### config.mk
export PLATFORM = ihp-sg13g2
export DESIGN_NAME = fixed_point_divider_seq_flat
export DESIGN_NICKNAME = d
export VERILOG_FILES = /design/src/rtl/fixed_point_divider_seq_if.sv /design/src/rtl/fixed_point_divider_seq.sv /design/src/flat_wrapper.sv
export SDC_FILE = /design/constraint.sdc
export NUM_CORES = 1
export LEC_CHECK = 0
export ABC_AREA = 1
export BUFFER_PORTS_ARGS = -buffer_cell sg13g2_buf_2
export CORE_UTILIZATION = 35
export CTS_CLUSTER_DIAMETER = 60
export CTS_CLUSTER_SIZE = 4
export DETAILED_ROUTE_END_ITERATION = 10
export SLEW_MARGIN = 20
export SYNTH_ARGS = -nofsm -noshare
export SYNTH_HDL_FRONTEND = slang
export SYNTH_SLANG_ARGS = --single-unit
export TNS_END_PERCENT = 30
### constraint.sdc
create_clock -name clk -period 4.4 [get_ports clk]
set_input_delay 0 -clock clk [delete_from_list [all_inputs] [get_ports clk]]
set_output_delay 0 -clock clk [all_outputs]
set_load 0.03 [all_outputs]
### src/rtl/fixed_point_divider_seq_if.sv
// -----------------------------------------------------------------------------
// fixed_point_divider_seq_if
// Command/result bundle for the sequential fixed-point divider.
//   master : command source (drives start, a, b; observes results)
//   slave  : divider        (observes start, a, b; drives results)
// Signals:
//   start        request, honoured only while ready=1
//   a, b         unsigned dividend / divisor, sampled on the accepting edge
//   ready        divider idle and able to accept a request
//   done         one-cycle pulse, results valid from this cycle onward
//   quot         integer part of a/b
//   frac         fraction in units of 10^-FRAC_DIGITS (binary coded)
//   div_by_zero  last accepted divisor was zero
// -----------------------------------------------------------------------------
interface fixed_point_divider_seq_if #(
    parameter int WIDTH  = 8,
    parameter int FRAC_W = 10
);
    logic              start;
    logic [WIDTH-1:0]  a;
    logic [WIDTH-1:0]  b;
    logic              ready;
    logic              done;
    logic [WIDTH-1:0]  quot;
    logic [FRAC_W-1:0] frac;
    logic              div_by_zero;

    modport master (
        output start, a, b,
        input  ready, done, quot, frac, div_by_zero
    );

    modport slave (
        input  start, a, b,
        output ready, done, quot, frac, div_by_zero
    );
endinterface

### src/rtl/fixed_point_divider_seq.sv
// -----------------------------------------------------------------------------
// fixed_point_divider_seq
// Sequential unsigned fixed-point divider: a/b -> integer quotient plus a
// FRAC_DIGITS-digit decimal fraction, using shift-subtract restoring division
// with a fixed, data-independent latency.
//
// Ports:
//   clk  rising-edge clock
//   rst  asynchronous, active-high reset
//   dif  fixed_point_divider_seq_if.slave (start/a/b in; ready/done/quot/
//        frac/div_by_zero out)
//
// Optional feature (compile-time macro DIV_ROUND_EN):
//   defined   -> extra ROUND cycle, fraction rounded half-up (carry into quot)
//   undefined -> fraction truncated
//
// Timeline (accepting edge = edge 0):
//   edges 1..WIDTH            integer restoring steps
//   edges WIDTH+1..WIDTH+FRAC_W  fraction restoring steps
//   [+1 ROUND edge]
//   next edge                 DONE: results written, done rises
//   next edge                 done falls, ready rises
// -----------------------------------------------------------------------------
module fixed_point_divider_seq #(
    parameter int WIDTH       = 8,
    parameter int FRAC_DIGITS = 3,
    parameter int FRAC_W      = 10
) (
    input  logic                          clk,
    input  logic                          rst,
    fixed_point_divider_seq_if.slave      dif
);

    // 10^d as an elaboration-time constant
    function automatic int unsigned pow10_f(input int d);
        int unsigned acc;
        acc = 32'd1;
        for (int i = 0; i < d; i++) begin
            acc = acc * 32'd10;
        end
        return acc;
    endfunction

    localparam int          NW      = WIDTH + FRAC_W;
    localparam int          CNT_MAX = (WIDTH > FRAC_W) ? WIDTH : FRAC_W;
    localparam int          CNT_W   = $clog2(CNT_MAX + 1);
    localparam int unsigned POW10   = pow10_f(FRAC_DIGITS);
    localparam logic [FRAC_W-1:0] POW10_V = FRAC_W'(POW10);

    // r * 10^FRAC_DIGITS as a constant shift-add; no multiplier is inferred
    function automatic logic [NW-1:0] mul_pow10(input logic [WIDTH-1:0] r);
        logic [NW-1:0] acc;
        acc = '0;
        for (int i = 0; i < FRAC_W; i++) begin
            if (POW10_V[i]) begin
                acc = acc + (NW'(r) << i);
            end else begin
                acc = acc;
            end
        end
        return acc;
    endfunction

`ifdef DIV_ROUND_EN
    typedef enum logic [2:0] {
        S_IDLE  = 3'd0,
        S_INT   = 3'd1,
        S_FRAC  = 3'd2,
        S_ROUND = 3'd3,
        S_DONE  = 3'd4
    } state_t;
`else
    typedef enum logic [2:0] {
        S_IDLE  = 3'd0,
        S_INT   = 3'd1,
        S_FRAC  = 3'd2,
        S_DONE  = 3'd4
    } state_t;
`endif

    state_t             state_r;
    logic [CNT_W-1:0]   cnt_r;
    logic [WIDTH-1:0]   b_r;
    logic [WIDTH-1:0]   dvd_r;      // dividend, shifted out MSB first
    logic [WIDTH:0]     rem_r;      // working remainder, always < b between steps
    logic [NW-1:0]      n_r;        // scaled numerator; low FRAC_W bits feed FRAC steps
    logic [WIDTH-1:0]   qw_r;       // working integer quotient
    logic [FRAC_W-1:0]  fw_r;       // working fraction
    logic               dbz_w_r;
    logic               ready_r;
    logic               done_r;
    logic [WIDTH-1:0]   quot_r;
    logic [FRAC_W-1:0]  frac_r;
    logic               dbz_r;

    logic               shift_bit_s;
    logic [WIDTH+1:0]   trial_s;
    logic [WIDTH+1:0]   diff_s;
    logic               fit_s;
    logic [WIDTH:0]     rem_next_s;
    logic [NW-1:0]      n_scaled_s;

    // One restoring step shared by INT and FRAC: shift in next bit, trial-subtract b
    always_comb begin
        if (state_r == S_INT) begin
            shift_bit_s = dvd_r[WIDTH-1];
        end else begin
            shift_bit_s = n_r[FRAC_W-1];
        end
        trial_s = {rem_r, shift_bit_s};
        diff_s  = trial_s - {2'b00, b_r};
        // no borrow out of the subtraction means the divisor fits
        fit_s   = ~diff_s[WIDTH+1];
        if (fit_s) begin
            rem_next_s = diff_s[WIDTH:0];
        end else begin
            rem_next_s = trial_s[WIDTH:0];
        end
        n_scaled_s = mul_pow10(rem_next_s[WIDTH-1:0]);
    end

`ifdef DIV_ROUND_EN
    logic [WIDTH+1:0]  twice_rem_s;
    logic              round_up_s;
    logic [FRAC_W:0]   frac_inc_s;

    // Half-up decision from the final remainder N mod b
    always_comb begin
        twice_rem_s = {rem_r, 1'b0};
        round_up_s  = (twice_rem_s >= {2'b00, b_r});
        frac_inc_s  = {1'b0, fw_r} + {{FRAC_W{1'b0}}, 1'b1};
    end
`endif

    // Control FSM, datapath registers and registered outputs
    always_ff @(posedge clk or posedge rst) begin
        if (rst) begin
            state_r <= S_IDLE;
            cnt_r   <= '0;
            b_r     <= '0;
            dvd_r   <= '0;
            rem_r   <= '0;
            n_r     <= '0;
            qw_r    <= '0;
            fw_r    <= '0;
            dbz_w_r <= 1'b0;
            ready_r <= 1'b1;
            done_r  <= 1'b0;
            quot_r  <= '0;
            frac_r  <= '0;
            dbz_r   <= 1'b0;
        end else begin
            case (state_r)
                S_IDLE: begin
                    done_r <= 1'b0;
                    if (!ready_r) begin
                        // first idle cycle after DONE: done drops, ready returns
                        ready_r <= 1'b1;
                    end else if (dif.start) begin
                        ready_r <= 1'b0;
                        b_r     <= dif.b;
                        dvd_r   <= dif.a;
                        rem_r   <= '0;
                        cnt_r   <= '0;
                        qw_r    <= '0;
                        fw_r    <= '0;
                        if (dif.b == {WIDTH{1'b0}}) begin
                            dbz_w_r <= 1'b1;
                            state_r <= S_DONE;
                        end else begin
                            dbz_w_r <= 1'b0;
                            state_r <= S_INT;
                        end
                    end else begin
                        state_r <= S_IDLE;
                    end
                end

                S_INT: begin
                    dvd_r <= dvd_r << 1;
                    qw_r  <= {qw_r[WIDTH-2:0], fit_s};
                    if (cnt_r == CNT_W'(WIDTH - 1)) begin
                        // integer part finished: seed the fraction stage with
                        // r*10^k; its top WIDTH bits are already < b
                        cnt_r   <= '0;
                        n_r     <= n_scaled_s;
                        rem_r   <= {1'b0, n_scaled_s[NW-1:FRAC_W]};
                        state_r <= S_FRAC;
                    end else begin
                        cnt_r <= cnt_r + CNT_W'(1);
                        rem_r <= rem_next_s;
                    end
                end

                S_FRAC: begin
                    n_r   <= n_r << 1;
                    fw_r  <= {fw_r[FRAC_W-2:0], fit_s};
                    rem_r <= rem_next_s;
                    if (cnt_r == CNT_W'(FRAC_W - 1)) begin
                        cnt_r <= '0;
`ifdef DIV_ROUND_EN
                        state_r <= S_ROUND;
`else
                        state_r <= S_DONE;
`endif
                    end else begin
                        cnt_r <= cnt_r + CNT_W'(1);
                    end
                end

`ifdef DIV_ROUND_EN
                S_ROUND: begin
                    if (round_up_s) begin
                        if (frac_inc_s == {1'b0, POW10_V}) begin
                            // fraction wrapped to 1.000: carry into quot
                            fw_r <= '0;
                            qw_r <= qw_r + WIDTH'(1);
                        end else begin
                            fw_r <= frac_inc_s[FRAC_W-1:0];
                        end
                    end else begin
                        fw_r <= fw_r;
                    end
                    state_r <= S_DONE;
                end
`endif

                S_DONE: begin
                    done_r  <= 1'b1;
                    state_r <= S_IDLE;
                    if (dbz_w_r) begin
                        quot_r <= {WIDTH{1'b1}};
                        frac_r <= '0;
                        dbz_r  <= 1'b1;
                    end else begin
                        quot_r <= qw_r;
                        frac_r <= fw_r;
                        dbz_r  <= 1'b0;
                    end
                end

                default: begin
                    state_r <= S_IDLE;
                    ready_r <= 1'b1;
                    done_r  <= 1'b0;
                end
            endcase
        end
    end

    assign dif.ready       = ready_r;
    assign dif.done        = done_r;
    assign dif.quot        = quot_r;
    assign dif.frac        = frac_r;
    assign dif.div_by_zero = dbz_r;

endmodule
### src/flat_wrapper.sv
// flat-port wrapper written by rule: the top's interface ports become plain ports
module fixed_point_divider_seq_flat 
#(
    parameter int WIDTH       = 8,
    parameter int FRAC_DIGITS = 3,
    parameter int FRAC_W      = 10
)
  (clk, rst, dif_start, dif_a, dif_b, dif_ready, dif_done, dif_quot, dif_frac, dif_div_by_zero);
  fixed_point_divider_seq_if #(.WIDTH(WIDTH), .FRAC_W(FRAC_W)) dif_i ();
  input  logic clk;
  input  logic rst;
  input wire logic [$bits(dif_i.start)-1:0] dif_start;
  input wire logic [$bits(dif_i.a)-1:0] dif_a;
  input wire logic [$bits(dif_i.b)-1:0] dif_b;
  output wire logic [$bits(dif_i.ready)-1:0] dif_ready;
  output wire logic [$bits(dif_i.done)-1:0] dif_done;
  output wire logic [$bits(dif_i.quot)-1:0] dif_quot;
  output wire logic [$bits(dif_i.frac)-1:0] dif_frac;
  output wire logic [$bits(dif_i.div_by_zero)-1:0] dif_div_by_zero;
  assign dif_i.start = dif_start;
  assign dif_i.a = dif_a;
  assign dif_i.b = dif_b;
  assign dif_ready = dif_i.ready;
  assign dif_done = dif_i.done;
  assign dif_quot = dif_i.quot;
  assign dif_frac = dif_i.frac;
  assign dif_div_by_zero = dif_i.div_by_zero;
  fixed_point_divider_seq #(.WIDTH(WIDTH), .FRAC_DIGITS(FRAC_DIGITS), .FRAC_W(FRAC_W)) u_core (.clk(clk), .rst(rst), .dif(dif_i));
endmodule
==> flow_metrics.py, run 1 <==
metrics = {
    "routing": {
        "drc": 0,
        "drt_iter0_drc": 176,
        "wl_per_cell_um": 20.4,
        "drt_first_pass_iters": 4,
        "via_count": 4429,
        "routed_wl_um": 16200,
        "ant_nets": 0,
        "via_per_inst": 5.59,
    },
    "clocking": {
        "cts_root_buffer": "buf_8",
        "cts_sinks": 79,
        "cts_buffers": 17,
        "clkLatencyLatePin_ns": 0.29,
        "cts_tree": "done",
        "clk_pin_slew_ns": 0.03,
        "htree_levels": 4,
        "cts.path.max_buffers": 2,
    },
    "setup_path": {
        "worstSetupEndpointType": "register",
        "cpPeakStageDelay_ns": 0.19,
        "cp_slowest_cell": "dfrbpq_1",
        "startpoint_type": "register",
        "arrival_ns": 4.21,
        "required_ns": 4.57,
        "r2r_slack_ns": 0.36,
        "cp_common_cell": "nand2_2",
        "crit_type": "reg2reg",
        "cp_max_fo": 7,
    },
    "floorplanning": {
        "die-area_mm2": 0.0389,
        "row_count": 42,
        "start_util_pct": 35.9,
        "ios": 40,
        "fp.dieH_um": 197,
        "n_tap_cell": 0,
        "core_area_mm2": 0.0257,
        "die_x_um": 197,
    },
    "global_route": {
        "grt_max_degree": 17,
        "grt_pass1_wl_um": 26600,
        "grt-ovfl-total": 0,
        "grtUsageTotal_pct": 5.72,
        "antenna_found_initial": 0,
        "grt_pass1_vias": 4544,
    },
    "status": {
        "violations": "max-fanout violations",
        "status": "complete, but fails checks",
    },
    "sta": {
        "max_freq_mhz": 248,
        "hold_viol": 0,
        "finalCritPeriodShare_pct": 91.8,
        "tns_ns": 0,
        "setup_viol": 0,
        "final_max_slew_viol_count": 0,
        "skew_ns": 0.00758,
        "drv_fanout": 1,
        "tightest_slew_ns": 0.289,
        "fin_crit_ns": 4.04,
        "slew_headroom_pct": 88.5,
        "rsz0062_at_grt": "false",
    },
    "yosys": {
        "yosysWarnings": 1,
        "ys_ff_latch": 79,
        "synth_cells": 678,
        "ys_seq_area_share_pct": 42.0,
        "synth_nets": 697,
        "syn_area_per_cell_um2": 13.6,
        "synth_cell_type_count": 33,
        "synth_area_mm2": 0.00921,
    },
    "placement": {
        "gp_congestion": 0.436,
        "dpl.hpwl_um": 12500,
        "io_buffers": 39,
    },
    "finish": {
        "final_common_cell": "nand2_1",
        "fill_cells": 1588,
        "drive_gt1_share_pct": 15.6,
        "area_growth_pct": 17.6,
        "layout.nets": 813,
        "layout_common_cells": "nand2_1, inv_1, dfrbpq_1",
        "antenna_cells": 0,
    },
    "run": {
        "drv_cap": 0,
    },
    "min_path": {
        "hold_class": "in2async",
    },
}
==> synthesized netlist by cell type <==
cell / number / area share, %
nand2_1: 122 / 9.6
inv_1: 100 / 5.9
dfrbpq_1: 79 / 42
nand3_1: 54 / 5.3
o21ai_1: 52 / 5.1
nor2_1: 50 / 3.9
nand2_2: 49 / 5.8
xnor2_1: 30 / 4.7
a21oi_1: 29 / 2.9
a22oi_1: 20 / 2.4
nand2b_1: 17 / 1.7
xor2_1: 12 / 1.9
buf_1: 11 / 0.87
mux2_1: 8 / 1.6
a221oi_1: 7 / 1.1
a21oi_2: 5 / 0.79
and2_1: 5 / 0.49
nor2b_1: 4 / 0.39
buf_2: 3 / 0.30
nor2_2: 3 / 0.35
nor3_1: 3 / 0.30
buf_4: 2 / 0.32
buf_8: 2 / 0.51
nor4_1: 2 / 0.24
a21o_1: 1 / 0.14
and2_2: 1 / 0.12
and3_1: 1 / 0.14
buf_16: 1 / 0.49
inv_2: 1 / 0.079
nand2b_2: 1 / 0.16
nand3b_1: 1 / 0.14
nand4_1: 1 / 0.12
nor2b_2: 1 / 0.14
==> cell families after synthesis <==
group	after synthesis	synth area share [%]
and+or+nand+nor	315	28.9
buffers and inverters	120	8.47
AOI/OAI and AO/OA	114	12.4
DFF	79	42.0
xor gates and xnor gates	42	6.62
muxes	8	1.58
==> sequential cells by signal, summed over array words and instances, names as in the netlist, 3 cells and up <==
name	count
u_core.fw_r	10
u_core.state_r	3
u_core.cnt_r	4
u_core.dif.quot	8
u_core.qw_r	8
u_core.n_r	7
u_core.dvd_r	8
u_core.dif.frac	10
u_core.rem_r	9
u_core.b_r	8
==> worst max-delay path, delay by kind of cell (launching register included) <==
| family | cells | cell delay (ns) |
|---|---|---|
| buffers and inverters | 2 | 0.21 |
| AND/OR/NAND/NOR | 49 | 3.21 |
| flip-flops | 1 | 0.19 |
| XOR/XNOR | 1 | 0.13 |
| AO/OA/AOI/OAI | 2 | 0.20 |
==> final cells by class <==
class	count	area [um^2]	share of cell area (%)
clock buffers	17	749	6.92
multi-input cells	479	4570	42.2
repair buffers	116	1080	10.0
inverters	101	552	5.09
clock inverters	1	5.44	0.0503
flip-flops and latches	79	3870	35.7
==> stage by stage <==
step                      instance area [um^2]  setup WS [ns]  cells  utilization (%)  hold slack, ns
after floorplan                           9210          0.814    678                -          0.0994
after global placement                    9620          0.342    737             37.4           0.169
after detailed placement                  9620          0.272    737             37.4           0.176
after CTS                                10600          0.252    772             41.5           0.137
after global routing                     10800        0.00997    793             42.2           0.150
final                                    10800          0.361    793             42.2           0.131
==> timing repair <==
item / 4_1_cts / 5_1_grt
gates resized for setup: 0 / 9
setup buffers: 0 / 21
hold endpoints to repair: 17 / 0
setup endpoints to repair: 0 / 4
hold buffers: 17 / 0
==> metal layers <==
metal | vias to the layer above | share of wire (%) | GRT usage (%) | wire length, um
Metal1 | 2475 | - | - | -
Metal2 | 1915 | 56 | 14.4 | 9000
Metal3 | 39 | 43 | 9.09 | 6920
Metal4 | 0 | 1.6 | 0 | 252
Metal5 | - | 0 | 0 | 0
==> final timing paths <==
kind,start,to,cells past startpoint
setup / recovery,u_core.state_r[2],u_core.rem_r[6],54
hold / removal,rst,u_core.fw_r[7],3
setup reg to reg,u_core.state_r[2],u_core.rem_r[6],54
hold reg to reg,u_core.fw_r[9],u_core.dif.frac[9],2
max in group asynchronous,rst,u_core.b_r[4],7
min in group clk,dif_a[0],u_core.dvd_r[0],4
Power of run 1 is not shown: default switching activity piles up to over one toggle a cycle in this logic, so the estimate is an artifact.
==> run 2: changes to the inputs <==
--- a/config.mk
+++ b/config.mk
@@ -5,7 +5,7 @@
 export SDC_FILE = /design/constraint.sdc
 export NUM_CORES = 1
 export LEC_CHECK = 0
-export ABC_AREA = 1
+export ABC_AREA = 0
 export BUFFER_PORTS_ARGS = -buffer_cell sg13g2_buf_2
 export CORE_UTILIZATION = 35
 export CTS_CLUSTER_DIAMETER = 60
==> run 2 against run 1 <==
Against the previous run:
- the run ends with negative hold slack, max-fanout violations unresolved
- fmax fell by 1.1%
- hold slack got worse by 0.14 ns
- die area rose by 22%
- global-route usage rose by 1.2 points
- first-iteration DRC count rose by 140%
- non-clock buffer count rose by 54
==> flow_metrics.py, run 2 <==
metrics = {
    "sta": {
        "hold_viol": 2,
        "tightest_slew_ns": 0.426,
        "final_max_slew_viol_count": 0,
        "tns_ns": 0,
        "skew_ns": 0.00810,
        "hold_slack_ns": -0.00466,
        "fin_crit_ns": 4.09,
        "max_freq_mhz": 245,
        "rsz0062_at_grt": "false",
        "setup_viol": 0,
        "drv_fanout": 1,
        "finalCritPeriodShare_pct": 92.8,
        "slew_headroom_pct": 83.0,
    },
    "clocking": {
        "cts_buffers": 17,
        "htree_levels": 4,
        "cts_tree": "done",
        "cts.path.max_buffers": 2,
        "clkLatencyLatePin_ns": 0.29,
        "clk_pin_slew_ns": 0.03,
        "cts_sinks": 79,
        "cts_root_buffer": "buf_8",
    },
    "yosys": {
        "synth_cells": 885,
        "synth_cell_type_count": 36,
        "synth_area_mm2": 0.0116,
        "yosys-top-cells-area": "dfrbpq_1, o21ai_1, a21oi_1, xnor2_1, nor2_1",
        "synth.top_cell.area_share_pct": 33.2,
        "ys_seq_area_share_pct": 33.2,
        "yosysWarnings": 1,
        "yosysMostFrequentCell": "o21ai_1",
        "yosys.area.top_type": "dfrbpq_1",
        "synth_nets": 904,
        "synth_flop_cell": "dfrbpq_1",
        "syn_area_per_cell_um2": 13.2,
        "synth_commonest_cells": "o21ai_1, nor2_1, dfrbpq_1",
        "ys_ff_latch": 79,
    },
    "floorplanning": {
        "row_count": 47,
        "fp.dieH_um": 217,
        "ios": 40,
        "n_tap_cell": 0,
        "start_util_pct": 36.0,
        "die-area_mm2": 0.0473,
        "die_x_um": 217,
        "core_area_mm2": 0.0323,
    },
    "run": {
        "drv_cap": 0,
    },
    "placement": {
        "dpl.hpwl_um": 19300,
        "io_buffers": 39,
        "gp_congestion": 0.509,
    },
    "setup_path": {
        "cpPeakStageDelay_ns": 0.31,
        "cp_max_fo": 6,
        "crit_type": "reg2reg",
        "required_ns": 4.57,
        "path_cells": "or2_1, o21ai_1, buf_1, a21oi_1, a221oi_1, xnor2_1, a21o_1, nand4_1, a221oi_1, buf_2, or3_1, a221oi_1, o21ai_1, a221oi_1, nor4_2, a22oi_1, nor2_1, nand2_1, nand4_1, nand4_1, or4_1, nand3_1",
        "startpoint_type": "register",
        "cp_common_cell": "a221oi_1",
        "crit_family": "simple AND/OR/NAND/NOR gates",
        "arrival_ns": 4.26,
        "crit_buf_inv": 2,
        "cp_slowest_cell": "a221oi_1",
        "worstSetupEndpointType": "register",
    },
    "status": {
        "status": "complete, but fails checks",
        "violations": "negative hold slack, max-fanout violations",
    },
    "routing": {
        "routed_wl_um": 24600,
        "drt_iter0_drc": 426,
        "via_per_inst": 6.63,
        "drt_first_pass_iters": 4,
        "ant_nets": 0,
        "wl_per_cell_um": 24.8,
        "via_count": 6585,
        "drc": 0,
    },
    "finish": {
        "antenna_cells": 0,
        "final_common_cell": "buf_1",
        "layout.nets": 1013,
        "layout_common_cells": "buf_1, o21ai_1, nor2_1",
        "drive_gt1_share_pct": 7.85,
        "area_growth_pct": 13.5,
        "fill_cells": 2041,
    },
    "global_route": {
        "grt_pass1_vias": 6510,
        "grt-ovfl-total": 0,
        "antenna_found_initial": 0,
        "grt_max_degree": 17,
        "grt_pass1_wl_um": 40000,
        "grtUsageTotal_pct": 6.95,
    },
    "min_path": {
        "hold_class": "in2async",
    },
}
[run 2: timing repair]
item / in CTS / in global routing
hold buffers: 16 / 0
gates resized for setup: 0 / 2
setup endpoints to repair: 0 / 6
endpoints found under the hold margin: 16 / 0
setup buffers: 0 / 13
[run 2: worst paths after layout]
| kind | start | end | slack (ns) | cells after the start |
|---|---|---|---|---|
| worst max register to register | u_core.state_r[1] | u_core.rem_r[6] | 0.31 | 22 |
| worst min register to register | u_core.dif.frac[9] | u_core.dif.frac[9] | 0.28 | 2 |
| max in group asynchronous | rst | u_core.dvd_r[7] | 3.55 | 6 |
| min in group clk | dif_start | u_core.state_r[0] | 0.02 | 4 |
| worst max-delay path | u_core.state_r[1] | u_core.rem_r[6] | 0.31 | 22 |
| worst min-delay path | rst | u_core.dif.frac[3] | -0.005 | 2 |
[run 2: cell type report]
type                    instances  area (um^2)  share of cell area [%]
repair buffers                170         1470                    11.1
clock inverters                 1         5.44                  0.0412
inverters                      48          263                    1.99
flip-flops and latches         79         3870                    29.3
multi-input cells             678         6870                    51.9
clock buffers                  17          749                    5.67
[run 2: cells by family (layout without fill, tap and decap cells)]
logic type	after synthesis	after routing	share of synthesized area, %
xor+xnor	55	55	6.86
compound gates	260	260	23.4
mux	14	14	2.18
flops	79	79	33.2
buf+inv	128	236	7.87
simple gates	349	349	26.4
[run 2: worst register-to-register path: cells and delay by family, from the launching register on]
family | cells | stage delay, ns
compound gates | 9 | 1.52
xor+xnor | 1 | 0.23
buf+inv | 2 | 0.27
flops | 1 | 0.21
simple gates | 10 | 1.72
[run 2: layer usage]
| metal | routed length [um] | GRT usage, % |
|---|---|---|
| Metal5 | 3 | 0 |
| Metal4 | 961 | 0.0465 |
| Metal3 | 11300 | 11.3 |
| Metal2 | 12400 | 17.0 |
[run 2: stage by stage]
step	hold slack (ns)	setup slack, ns	instances	area [um^2]	utilization [%]
6_report	-0.00466	0.315	993	13200	40.9
5_1_grt	0.00853	0.00163	993	13200	40.9
4_1_cts	0.00195	0.241	980	13100	40.5
3_5_place_dp	0.191	0.266	946	12100	37.4
3_3_place_gp	0.193	0.329	946	12100	37.4
2_1_floorplan	0.110	0.740	885	11600	-
Power of run 2 is left out for the same reason.
==> run 3: changes to the inputs <==
--- a/config.mk
+++ b/config.mk
@@ -7,7 +7,7 @@
 export LEC_CHECK = 0
 export ABC_AREA = 0
 export BUFFER_PORTS_ARGS = -buffer_cell sg13g2_buf_2
-export CORE_UTILIZATION = 35
+export CORE_UTILIZATION = 30
 export CTS_CLUSTER_DIAMETER = 60
 export CTS_CLUSTER_SIZE = 4
 export DETAILED_ROUTE_END_ITERATION = 10
==> run 3 against run 2 <==
Against the previous run:
- the run ends with max-fanout violations unresolved
- clock skew about the same
- setup slack worse by 0.026 ns
- first-iteration DRC count increased by 2.8%
- critical path depth unchanged
- cell count decreased by 1.3%
- register-to-register slack got worse by 0.03 ns
- die area rose by 14%
- via count decreased by 0.67%
- sequential share of layout area increased by 0.24 points
- fmax is 0.62% lower
- largest cell class unchanged
==> flow_metrics.py, run 3 (synthesized netlist as in run 2, its figures left out) <==
metrics = {
    "clocking": {
        "htree_levels": 4,
        "cts_sinks": 79,
        "clk_pin_slew_ns": 0.03,
        "clkLatencyLatePin_ns": 0.29,
        "cts_root_buffer": "buf_8",
        "cts_buffers": 17,
        "cts.path.max_buffers": 2,
        "cts_tree": "done",
    },
    "global_route": {
        "grt_max_degree": 17,
        "grt-ovfl-total": 0,
        "grt_pass1_vias": 6441,
        "antenna_found_initial": 0,
        "grtUsageTotal_pct": 6.05,
        "grt_pass1_wl_um": 40000,
    },
    "setup_path": {
        "worstSetupEndpoint": "u_core.rem_r[4]",
        "cp_max_fo": 5,
        "rr_worst_depth": 22,
        "r2r-end": "u_core.rem_r[4]",
        "startpoint": "u_core.state_r[1]",
        "startpoint_type": "register",
        "r2r-start": "u_core.state_r[1]",
        "worstSetupEndpointType": "register",
        "r2r_slack_ns": 0.29,
        "crit_type": "reg2reg",
        "arrival_ns": 4.26,
        "required_ns": 4.55,
    },
    "finish": {
        "multi_input_area_mm2": 0.00686,
        "fill_cells": 2493,
        "area_growth_pct": 12.6,
        "layout_common_cells": "o21ai_1, buf_1, nor2_1",
        "seq_area_mm2": 0.00387,
        "fin_util_pct": 34.6,
        "drive_gt1_share_pct": 7.55,
        "final_cells": 980,
        "layout.nets": 1000,
        "antenna_cells": 0,
    },
    "sta": {
        "hold_slack_ns": 0.0293,
        "hold_viol": 0,
        "skew_ns": 0.00848,
        "fin_crit_ns": 4.11,
        "setup_viol": 0,
        "tightest_slew_ns": 0.434,
        "final_max_slew_viol_count": 0,
        "slew_headroom_pct": 82.7,
        "tns_ns": 0,
        "max_freq_mhz": 243,
        "drv_fanout": 1,
        "finalCritPeriodShare_pct": 93.4,
    },
    "placement": {
        "gp_congestion": 0.501,
        "io_buffers": 39,
        "place_inst": 940,
        "dpl.hpwl_um": 19500,
    },
    "run": {
        "drv_cap": 0,
    },
    "routing": {
        "routed_wl_um": 24800,
        "via_per_inst": 6.67,
        "wl_per_cell_um": 25.3,
        "drt_first_pass_iters": 5,
        "drc": 0,
        "via_count": 6541,
        "drt_iter0_drc": 438,
        "ant_nets": 0,
    },
    "floorplanning": {
        "ios": 40,
        "core_area_mm2": 0.0378,
        "n_tap_cell": 0,
        "die_x_um": 232,
        "die-area_mm2": 0.0538,
        "row_count": 51,
        "fp.dieH_um": 232,
        "start_util_pct": 30.8,
    },
    "min_path": {
        "hold_depth": 4,
        "hold_class": "in2reg",
        "min_from": "dif_start",
    },
    "status": {
        "status": "complete, but fails checks",
        "violations": "max-fanout violations",
    },
}
-- run 3: worst max-delay path, cell delays in order (launching register included) --
cell and delay (ns):
dfrbpq_1 0.21, or2_1 0.15, o21ai_1 0.22, buf_1 0.18, a21oi_1 0.08, a221oi_1 0.28
xnor2_1 0.20, a21o_1 0.19, nand4_1 0.21, a221oi_1 0.20, buf_2 0.14, nor4_1 0.06
nor3_2 0.22, mux2_1 0.21, a221oi_1 0.12, xnor2_1 0.18, xnor2_1 0.19, a221oi_1 0.16
nor4_2 0.26, a21o_2 0.19, a21oi_1 0.08, xnor2_1 0.11, a221oi_1 0.13
-- run 3: what timing repair did --
item / CTS / global route
gates resized for setup: 0 / 1
endpoints found under the setup margin: 0 / 7
hold endpoints to repair: 17 / 0
setup buffers: 0 / 6
hold buffers: 16 / 0
-- run 3: per-stage QoR --
step / instance area [um^2] / worst slack (ns)
floorplan: 11600 / 0.740
global placement: 12000 / 0.367
detailed placement: 12000 / 0.252
CTS: 13100 / 0.219
global route: 13100 / -0.0164
finish: 13100 / 0.289
-- run 3: area by class of cell --
cell class / instances / share of cell area (%)
clock inverters: 1 / 0.0415
clock buffers: 17 / 5.72
inverters: 48 / 2.01
flip-flops and latches: 79 / 29.5
repair buffers: 157 / 10.4
multi-input cells: 678 / 52.3
-- run 3: worst min path at each step --
stage	end	slack (ns)
floorplan	u_core.dvd_r[0]	0.11
global placement	u_core.dvd_r[0]	0.20
detailed placement	u_core.dvd_r[7]	0.19
CTS	u_core.state_r[2]	0.04
global route	u_core.state_r[2]	0.05
finish	u_core.state_r[2]	0.03
-- run 3: routing by layer --
layer   global-route usage (%)  wire (um)  vias to the layer above
Metal1                       -          -                     3360
Metal2                    14.4      12200                     3007
Metal3                    10.0      11600                      172
Metal4                   0.267       1020                        2
Metal5                       0          6                        -
Power of run 3 is left out for the same reason.
